<file path="src/rtl/writeback_regfile_if.sv">
// Bundles the memory-stage results, pipeline controls, decode read ports and
// forwarding/perf outputs of the write-back stage into one port.
interface writeback_regfile_if #(
    parameter int DATA_W     = 32,
    parameter int REG_ADDR_W = 5
);
    logic                  ctrl_regWrite;
    logic                  ctrl_memToReg;
    logic [DATA_W-1:0]     read_data_from_mem;
    logic [DATA_W-1:0]     alu_result;
    logic [REG_ADDR_W-1:0] write_reg;
    logic                  in_valid;
    logic                  stall;
    logic                  flush;
    logic [REG_ADDR_W-1:0] read_reg1;
    logic [REG_ADDR_W-1:0] read_reg2;
    logic [DATA_W-1:0]     read_data1;
    logic [DATA_W-1:0]     read_data2;
    logic                  wb_valid;
    logic [REG_ADDR_W-1:0] wb_reg;
    logic [DATA_W-1:0]     wb_data;
    logic [31:0]           retire_count;

    modport master (
        output ctrl_regWrite, ctrl_memToReg, read_data_from_mem, alu_result,
               write_reg, in_valid, stall, flush, read_reg1, read_reg2,
        input  read_data1, read_data2, wb_valid, wb_reg, wb_data, retire_count
    );

    modport slave (
        input  ctrl_regWrite, ctrl_memToReg, read_data_from_mem, alu_result,
               write_reg, in_valid, stall, flush, read_reg1, read_reg2,
        output read_data1, read_data2, wb_valid, wb_reg, wb_data, retire_count
    );
endinterface

</file>
<file path="src/rtl/writeback_regfile.sv">
// MIPS write-back stage: MEM/WB pipeline register, 32 x 32 register file with
// write-through bypass on both read ports, and a retired-instruction counter.
module writeback_regfile #(
    parameter int DATA_W     = 32,
    parameter int REG_ADDR_W = 5
) (
    input  logic               clk,
    input  logic               reset,
    writeback_regfile_if.slave bus
);
    localparam int                    NUM_REGS = 2 ** REG_ADDR_W;
    localparam logic [REG_ADDR_W-1:0] ZERO_REG = '0;

    logic                  r_valid;
    logic                  r_done;
    logic                  r_reg_write;
    logic                  r_mem_to_reg;
    logic [DATA_W-1:0]     r_mem_data;
    logic [DATA_W-1:0]     r_alu;
    logic [REG_ADDR_W-1:0] r_dest;
    logic [DATA_W-1:0]     r_regs [NUM_REGS];
    logic [31:0]           r_retire_count;

    logic                  w_commit;
    logic                  w_retire;
    logic                  w_reg_we;
    logic                  w_fwd_ok;
    logic [DATA_W-1:0]     w_wb_data;
    logic [DATA_W-1:0]     w_rd1;
    logic [DATA_W-1:0]     w_rd2;

    // A held entry commits once; a flush on the commit edge discards it instead.
    assign w_commit = r_valid & ~r_done;
    assign w_retire = w_commit & ~bus.flush;
    assign w_reg_we = w_retire & r_reg_write & (r_dest != ZERO_REG);
    assign w_fwd_ok = w_commit & r_reg_write & (r_dest != ZERO_REG);

    // MEM/WB pipeline register: flush beats stall beats load.
    always_ff @(posedge clk or negedge reset) begin
        if (!reset) begin
            r_valid      <= 1'b0;
            r_done       <= 1'b0;
            r_reg_write  <= 1'b0;
            r_mem_to_reg <= 1'b0;
            r_mem_data   <= '0;
            r_alu        <= '0;
            r_dest       <= '0;
        end else if (bus.flush) begin
            r_valid <= 1'b0;
            r_done  <= 1'b0;
        end else if (bus.stall) begin
            if (w_commit) begin
                r_done <= 1'b1;
            end
        end else begin
            r_valid      <= bus.in_valid;
            r_done       <= 1'b0;
            r_reg_write  <= bus.ctrl_regWrite;
            r_mem_to_reg <= bus.ctrl_memToReg;
            r_mem_data   <= bus.read_data_from_mem;
            r_alu        <= bus.alu_result;
            r_dest       <= bus.write_reg;
        end
    end

    // Write-back source select from the registered fields.
    always_comb begin
        w_wb_data = r_alu;
        if (r_mem_to_reg) begin
            w_wb_data = r_mem_data;
        end else begin
            w_wb_data = r_alu;
        end
    end

    // Architectural register file; entry 0 is never written.
    always_ff @(posedge clk or negedge reset) begin
        if (!reset) begin
            for (int i = 0; i < NUM_REGS; i++) begin
                r_regs[i] <= '0;
            end
        end else if (w_reg_we) begin
            r_regs[r_dest] <= w_wb_data;
        end
    end

    // Retired-instruction counter, wraps naturally at 32 bits.
    always_ff @(posedge clk or negedge reset) begin
        if (!reset) begin
            r_retire_count <= '0;
        end else if (w_retire) begin
            r_retire_count <= r_retire_count + 32'd1;
        end
    end

    // Read ports with write-through bypass of the pending commit.
    always_comb begin
        w_rd1 = '0;
        w_rd2 = '0;
        if (bus.read_reg1 == ZERO_REG) begin
            w_rd1 = '0;
        end else if (w_fwd_ok && (r_dest == bus.read_reg1)) begin
            w_rd1 = w_wb_data;
        end else begin
            w_rd1 = r_regs[bus.read_reg1];
        end
        if (bus.read_reg2 == ZERO_REG) begin
            w_rd2 = '0;
        end else if (w_fwd_ok && (r_dest == bus.read_reg2)) begin
            w_rd2 = w_wb_data;
        end else begin
            w_rd2 = r_regs[bus.read_reg2];
        end
    end

    assign bus.read_data1   = w_rd1;
    assign bus.read_data2   = w_rd2;
    assign bus.wb_valid     = w_commit;
    assign bus.wb_reg       = r_dest;
    assign bus.wb_data      = w_wb_data;
    assign bus.retire_count = r_retire_count;
endmodule

</file>
<file path="src/flat_wrapper.sv">
// flat-port wrapper written by rule: the top's interface ports become plain ports
module writeback_regfile_flat 
#(
    parameter int DATA_W     = 32,
    parameter int REG_ADDR_W = 5
)
  (clk, reset, bus_ctrl_regWrite, bus_ctrl_memToReg, bus_read_data_from_mem, bus_alu_result, bus_write_reg, bus_in_valid, bus_stall, bus_flush, bus_read_reg1, bus_read_reg2, bus_read_data1, bus_read_data2, bus_wb_valid, bus_wb_reg, bus_wb_data, bus_retire_count);
  writeback_regfile_if #(.DATA_W(DATA_W), .REG_ADDR_W(REG_ADDR_W)) bus_i ();
  input  logic clk;
  input  logic reset;
  input wire logic [$bits(bus_i.ctrl_regWrite)-1:0] bus_ctrl_regWrite;
  input wire logic [$bits(bus_i.ctrl_memToReg)-1:0] bus_ctrl_memToReg;
  input wire logic [$bits(bus_i.read_data_from_mem)-1:0] bus_read_data_from_mem;
  input wire logic [$bits(bus_i.alu_result)-1:0] bus_alu_result;
  input wire logic [$bits(bus_i.write_reg)-1:0] bus_write_reg;
  input wire logic [$bits(bus_i.in_valid)-1:0] bus_in_valid;
  input wire logic [$bits(bus_i.stall)-1:0] bus_stall;
  input wire logic [$bits(bus_i.flush)-1:0] bus_flush;
  input wire logic [$bits(bus_i.read_reg1)-1:0] bus_read_reg1;
  input wire logic [$bits(bus_i.read_reg2)-1:0] bus_read_reg2;
  output wire logic [$bits(bus_i.read_data1)-1:0] bus_read_data1;
  output wire logic [$bits(bus_i.read_data2)-1:0] bus_read_data2;
  output wire logic [$bits(bus_i.wb_valid)-1:0] bus_wb_valid;
  output wire logic [$bits(bus_i.wb_reg)-1:0] bus_wb_reg;
  output wire logic [$bits(bus_i.wb_data)-1:0] bus_wb_data;
  output wire logic [$bits(bus_i.retire_count)-1:0] bus_retire_count;
  assign bus_i.ctrl_regWrite = bus_ctrl_regWrite;
  assign bus_i.ctrl_memToReg = bus_ctrl_memToReg;
  assign bus_i.read_data_from_mem = bus_read_data_from_mem;
  assign bus_i.alu_result = bus_alu_result;
  assign bus_i.write_reg = bus_write_reg;
  assign bus_i.in_valid = bus_in_valid;
  assign bus_i.stall = bus_stall;
  assign bus_i.flush = bus_flush;
  assign bus_i.read_reg1 = bus_read_reg1;
  assign bus_i.read_reg2 = bus_read_reg2;
  assign bus_read_data1 = bus_i.read_data1;
  assign bus_read_data2 = bus_i.read_data2;
  assign bus_wb_valid = bus_i.wb_valid;
  assign bus_wb_reg = bus_i.wb_reg;
  assign bus_wb_data = bus_i.wb_data;
  assign bus_retire_count = bus_i.retire_count;
  writeback_regfile #(.DATA_W(DATA_W), .REG_ADDR_W(REG_ADDR_W)) u_core (.clk(clk), .reset(reset), .bus(bus_i));
endmodule
</file>
<file path="config.mk">
export PLATFORM = asap7
export DESIGN_NAME = writeback_regfile_flat
export DESIGN_NICKNAME = d
export VERILOG_FILES = /design/src/rtl/writeback_regfile_if.sv /design/src/rtl/writeback_regfile.sv /design/src/flat_wrapper.sv
export SDC_FILE = /design/constraint.sdc
export NUM_CORES = 2
export LEC_CHECK = 0
export BUFFER_PORTS_ARGS = -buffer_cell BUFx4_ASAP7_75t_R
export CAP_MARGIN = 10
export CORE_MARGIN = 0.5
export CORE_UTILIZATION = 40
export CORNER = BC
export CTS_BUF_LIST = BUFx2_ASAP7_75t_R
export CTS_CLUSTER_SIZE = 25
export DETAILED_ROUTE_END_ITERATION = 12
export HOLD_SLACK_MARGIN = 12.0
export PLACE_DENSITY = 0.6
export SKIP_LAST_GASP = 1
export SYNTH_ARGS = -nofsm -noshare
export SYNTH_HDL_FRONTEND = slang
export SYNTH_SLANG_ARGS = --single-unit
</file>
<file path="constraint.sdc">
# times in ps, capacitances in fF
create_clock -name clk -period 700 [get_ports clk]
set_input_delay 70 -clock clk [delete_from_list [all_inputs] [get_ports clk]]
set_output_delay 70 -clock clk [all_outputs]
set_load 1 [all_outputs]
</file>
## After elaboration in Yosys (flattened, before gate mapping)

Index checks and enable logic that the tools add are counted.

| cells by class | value |
|---|---|
| order comparisons | 4 |
| mux-type cells | 19 |
| add/subtract/negate cells | 1 |
| reductions and logical operators | 7 |
| equality and inequality tests | 4 |
| bitwise operators | 12 |

Operators by type and width:

| kind | count |
|---|---|
| $bwmux W1024 | 1 |
| $bmux W32 S5 | 2 |
| $mux W32 | 10 |
| $demux W32 S5 | 1 |
| $add A32 B1 Y32 const B | 1 |
| $ge A6 B6 Y1 const B | 3 |
| $not A5 Y6 | 3 |
| $eq A5 B5 Y1 | 2 |
| $logic_not A5 Y1 | 2 |
| $and A1 B1 Y1 | 6 |
| $lt A6 B1 Y1 const B | 1 |
| $mux W1 | 5 |
| $reduce_bool A5 Y1 | 1 |
| $logic_and A1 B1 Y1 | 3 |
| $ne A3 B1 Y1 const B | 1 |
| $not A1 Y1 | 3 |
| $ne A2 B1 Y1 const B | 1 |
| $reduce_and A2 Y1 | 1 |

| word-level totals | value |
|---|---|
| bits in registers | 1129 |
| input bits | 86 |
| logic and storage cells | 87 |
| output and inout port bits | 134 |

## Logic depth before layout (Yosys ltp)

| depth | value |
|---|---|
| depth in word-level cells | 7 |
| depth in mapped cells | 10 |
| depth with buffers taken out | 6 |

## Least setup slack after synthesis

No wires, ideal clock.

| timing path | value |
|---|---|
| kind | input to output |
| from | in bus_read_reg1[0] |
| to | out bus_read_data1[27] |
| arrival | 266.3 ps |
| slack | 363.7 ps |
| stages | 10 |
| required time | 630.0 ps |
| path buffers | 5 |
| path through | BUFx2 -> BUFx3 -> BUFx3 -> BUFx2 -> BUFx2 -> NAND2x1 -> AO33x2 -> AOI211x1 -> AOI211x1 -> OA22x2 |

| on the way | value |
|---|---|
| cells in the longest elaborated chain, start to end | 6 |
| elaborated cells between the ends (all ways) | 9 |
| those cells by class | 1 x eq/ne; 5 x mux; 1 x bitwise; 2 x reduce/logical |

Ends and longest elaborated chain:

| what | line | RTL |
|---|---|---|
| start: declaration | flat_wrapper.sv:19 | `input wire logic [$bits(bus_i.read_reg1)-1:0] bus_read_reg1;` |
| $not A5 Y6 (implied by the code) | writeback_regfile.sv:105 | `w_rd1 = r_regs[bus.read_reg1];` |
| $bmux W32 S5 | writeback_regfile.sv:105 |  |
| $mux W32 (implied by the code) (2 in a row) | writeback_regfile.sv:105 |  |
| $mux W32 | writeback_regfile.sv:102 | `end else if (w_fwd_ok && (r_dest == bus.read_reg1)) begin` |
| $mux W32 (*) | writeback_regfile.sv:100 | `if (bus.read_reg1 == ZERO_REG) begin` |
| end: declaration | flat_wrapper.sv:21 | `output wire logic [$bits(bus_i.read_data1)-1:0] bus_read_data1;` |

Mark *: on every way between the ends. The rest lies on a longest branch, timed or not. The select of a mux whose other input is x is not followed.

## Worst setup path after layout

| timing path | value |
|---|---|
| from | reg u_core.r_dest[1], in the netlist u_core.bus.wb_reg[1] |
| to | out bus_read_data2[5] |

| on the way | value |
|---|---|
| cells in the longest elaborated chain, start to end | 5 |
| elaborated cells between the ends (all ways) | 6 |
| those cells by class | 1 x eq/ne; 2 x mux; 1 x bitwise; 2 x reduce/logical |

Ends and longest elaborated chain:

| what | line | RTL |
|---|---|---|
| start: declaration | writeback_regfile.sv:20 | `logic [REG_ADDR_W-1:0] r_dest;` |
| start signal: assignment | writeback_regfile.sv:62 | `r_dest <= bus.write_reg;` |
| $reduce_bool A5 Y1 | writeback_regfile.sv:36 | `assign w_fwd_ok = w_commit & r_reg_write & (r_dest != ZERO_REG);` |
| $and A1 B1 Y1 | writeback_regfile.sv:36 |  |
| $logic_and A1 B1 Y1 (*) | writeback_regfile.sv:109 | `end else if (w_fwd_ok && (r_dest == bus.read_reg2)) begin` |
| $mux W32 (*) | writeback_regfile.sv:109 |  |
| $mux W32 (*) | writeback_regfile.sv:107 | `if (bus.read_reg2 == ZERO_REG) begin` |
| end: declaration | flat_wrapper.sv:22 | `output wire logic [$bits(bus_i.read_data2)-1:0] bus_read_data2;` |

Mark *: on every way between the ends. The rest lies on a longest branch, timed or not.

==> summary.md <==
| Metric | Value |
|---|---|
| Crit path capture type | output pin |
| Wirelength per Cell | 3.54 microns |
| PwrDens | 5260 nW/um^2 |
| Final Setup Violations | 0 |
| Layout area overhead | 10.2% |
| R2R cell count | 7 |
| Dpl cell area | 1040 sq um |
| Vias in the first global route | 70200 |
| Postcts setup bufs | 0 |
| Overall die width | 50.8 microns |
| First-pass GRT wire length | 46.6 mm |
| Largest Register | u_core.r_regs |
| Clock Skews | 13.4 ps |
| RSZ-0062 raised after global routing | no |
| Worst hold margin | 32.1 ps |
| Count of input and output buffers | 219 |
| Slew @ Worst Pin | 292 ps |
| Hold crit path type | in -> reg |
| Final Wtd Congestion | 0.594 |
| Critical Path AT | 532 ps |
| Remaining Overflow, GRT | 0 |
| Setup TNS | 0 ps |
| Final worst setup slack | 97.7 ps |
| Die footprint | 2580 sq um |
| Async SR Flop Fraction | 1.00 |
| Post-synthesis register bit count | 1097 |
| Clock buffer count from CTS | 195 |
| Post-route DRC violation count | 0 |
| Hold path depth | 7 |
| Fin crit period | 602 ps |
| Worst VDD drop | 1750 uV |
| Max reg flops | 992 |
| Leakage | 584 nW |
| Count of final hold-check violations | 0 |
| Total wire length | 33.8 mm |
| Netlist cell types | 37 |
| Commonest cells after routing, fill and taps aside | AO21x1 (1335), DFFASRHQNx1 (1097), TIEHIx1 (1097) |
| Detailed router's first-iteration violation count | 2792 |
| Yosys Warn Count | 1 |
| Worst path required time | 630 ps |
| Drt pass-1 iters | 5 |
| Filler cells | 12300 |
| DR vias/cell | 8.72 |
| Startpoint types | flop |
| Worst Path Max Fanout | 40 |
| Share of cells above drive strength 1 | 0.290 |
| Max Clock Freq | 1660 MHz |
| Inserted Diodes | 0 |
| CTS tree | done |
| Commonest non-fill, non-tap cell in the layout | AO21x1 |
| Post-synthesis sequential area ratio | 0.419 |
| Kind of critical path | reg -> out |
| I/O Pins | 220 |
| Max-capacitance violation count | 0 |
| Initial Util | 0.402 |
| Fin area | 1090 sq um |
| Synth Flop Type | DFFASRHQNx1 |
| Die Height | 50.8 microns |
| Max Buffers Root-to-Sink | 3 |
| Core area | 2470 sq um |
| Htree depth | 4 |
| Clk sinks | 1097 |
| Post-CTS Hold Fix Bufs | 424 |
| Row Count | 184 |
| Total GRT Usage | 0.151 |
| Clock Tree Root | BUFx2 |
| Max Slew Vio Count | 0 |
| Status | completed |
| Mean area per synthesized cell | 0.131 sq um |
| Max-slew headroom | 0.0866 |
| Worst-Skew Late Latency | 120 ps |
| Largest net degree at the start of global routing | 130 |
| Final ANT Viol Nets | 0 |
| Post-Syn Instances | 7598 |
| Final net count | 9036 |
| DR vias | 83300 |
| Synthesized area | 993 sq um |
| Clk slew on worst S/H paths | 20 ps |
| DPL Wire Length | 19.0 mm |
| Period utilisation layout | 0.860 |
| DP Worst Slack | 145 ps |
worst max-delay path: stages (launching register included):
cell         delay (ps)
DFFASRHQNx1          82
AND5x1               45
INVx1                17
NAND2x1              25
NOR3x2               72
BUFx3                53
OR4x1                30
OA211x2              34
BUFx4                24
metal layers:
layer  vias up  GRT usage  wire length (microns)
M5           4     0.0313                   1060
M2       47400      0.345                  11100
M1       27400          -                      -
M4         858     0.0526                   5130
M3        7713      0.312                  16500
M7           -          0                      6
M6           2          0                      3
final cells by class:
class	instances	area, sq um	area share
timing repair buffer	800	70.9	0.0648
clock inverter	49	3.12	0.00285
sequential	1097	416	0.380
tie	1097	48.0	0.0438
tap	461	13.4	0.0123
clock buffer	294	21.4	0.0196
inverter	628	27.6	0.0252
multi-input combinational	5131	494	0.452
final timing paths:
check / startpoint / to / slack, ps
max in group asynchronous: reset / u_core.r_regs[181] / 445
worst min register to register: u_core.bus.retire_count[31] / u_core.bus.retire_count[31] / 42
worst max-delay path: u_core.bus.wb_reg[1] / bus_read_data2[5] / 98
worst max register to register: u_core.bus.wb_reg[1] / u_core.r_regs[594] / 253
min in group asynchronous: reset / u_core.r_regs[683] / 33
worst min-delay path: bus_alu_result[0] / u_core.r_alu[0] / 32
synth_stat cells (12+ instances only):
master | number | area share
AND2x2 | 100 | 0.0088
AND3x1 | 41 | 0.0036
AO21x1 | 1335 | 0.12
AO221x1 | 69 | 0.010
AO32x1 | 26 | 0.0031
AOI211x1 | 14 | 0.0025
BUFx2 | 680 | 0.050
BUFx3 | 48 | 0.0042
BUFx6f | 13 | 0.0019
DFFASRHQNx1 | 1097 | 0.42
INVx1 | 628 | 0.028
NAND2x1 | 874 | 0.077
NOR2x1 | 1023 | 0.090
OA211x2 | 814 | 0.096
OA21x2 | 366 | 0.038
OA22x2 | 19 | 0.0028
OA33x2 | 12 | 0.0018
OAI21x1 | 52 | 0.0061
OR2x2 | 115 | 0.010
OR3x1 | 81 | 0.0071
OR4x1 | 89 | 0.0091
OR5x1 | 25 | 0.0029
XNOR2x2 | 27 | 0.0044
cells by family (layout without fill, tap and decap cells):
logic type                count (synthesis)  after routing  share of synthesized area
other                                     1           1097                  0.0000440
AOI/OAI and AO/OA                      2730           2730                      0.280
DFF                                    1097           1097                      0.419
buffers and inverters                  1369           1771                     0.0837
xor gates and xnor gates                 39             39                    0.00634
and+or+nand+nor                        2362           2362                      0.211
where the power goes:
| group | internal [W] | switching [W] | total, W |
|---|---|---|---|
| Clock | 0.000574 | 0.000947 | 0.00152 |
| Combinational | 0.000818 | 0.000902 | 0.00172 |
| Sequential | 0.00230 | 0.000225 | 0.00252 |
| Total | 0.00369 | 0.00207 | 0.00576 |
through the flow:
step	instances	power [W]	util
after floorplan	8694	0.00384	-
after global placement	8768	0.00418	0.420
after detailed placement	8768	0.00419	0.420
after CTS	9535	0.00572	0.442
after global routing	9557	0.00592	0.443
final	9557	0.00576	0.443
Note: power is estimated with default switching activity, not from simulation.
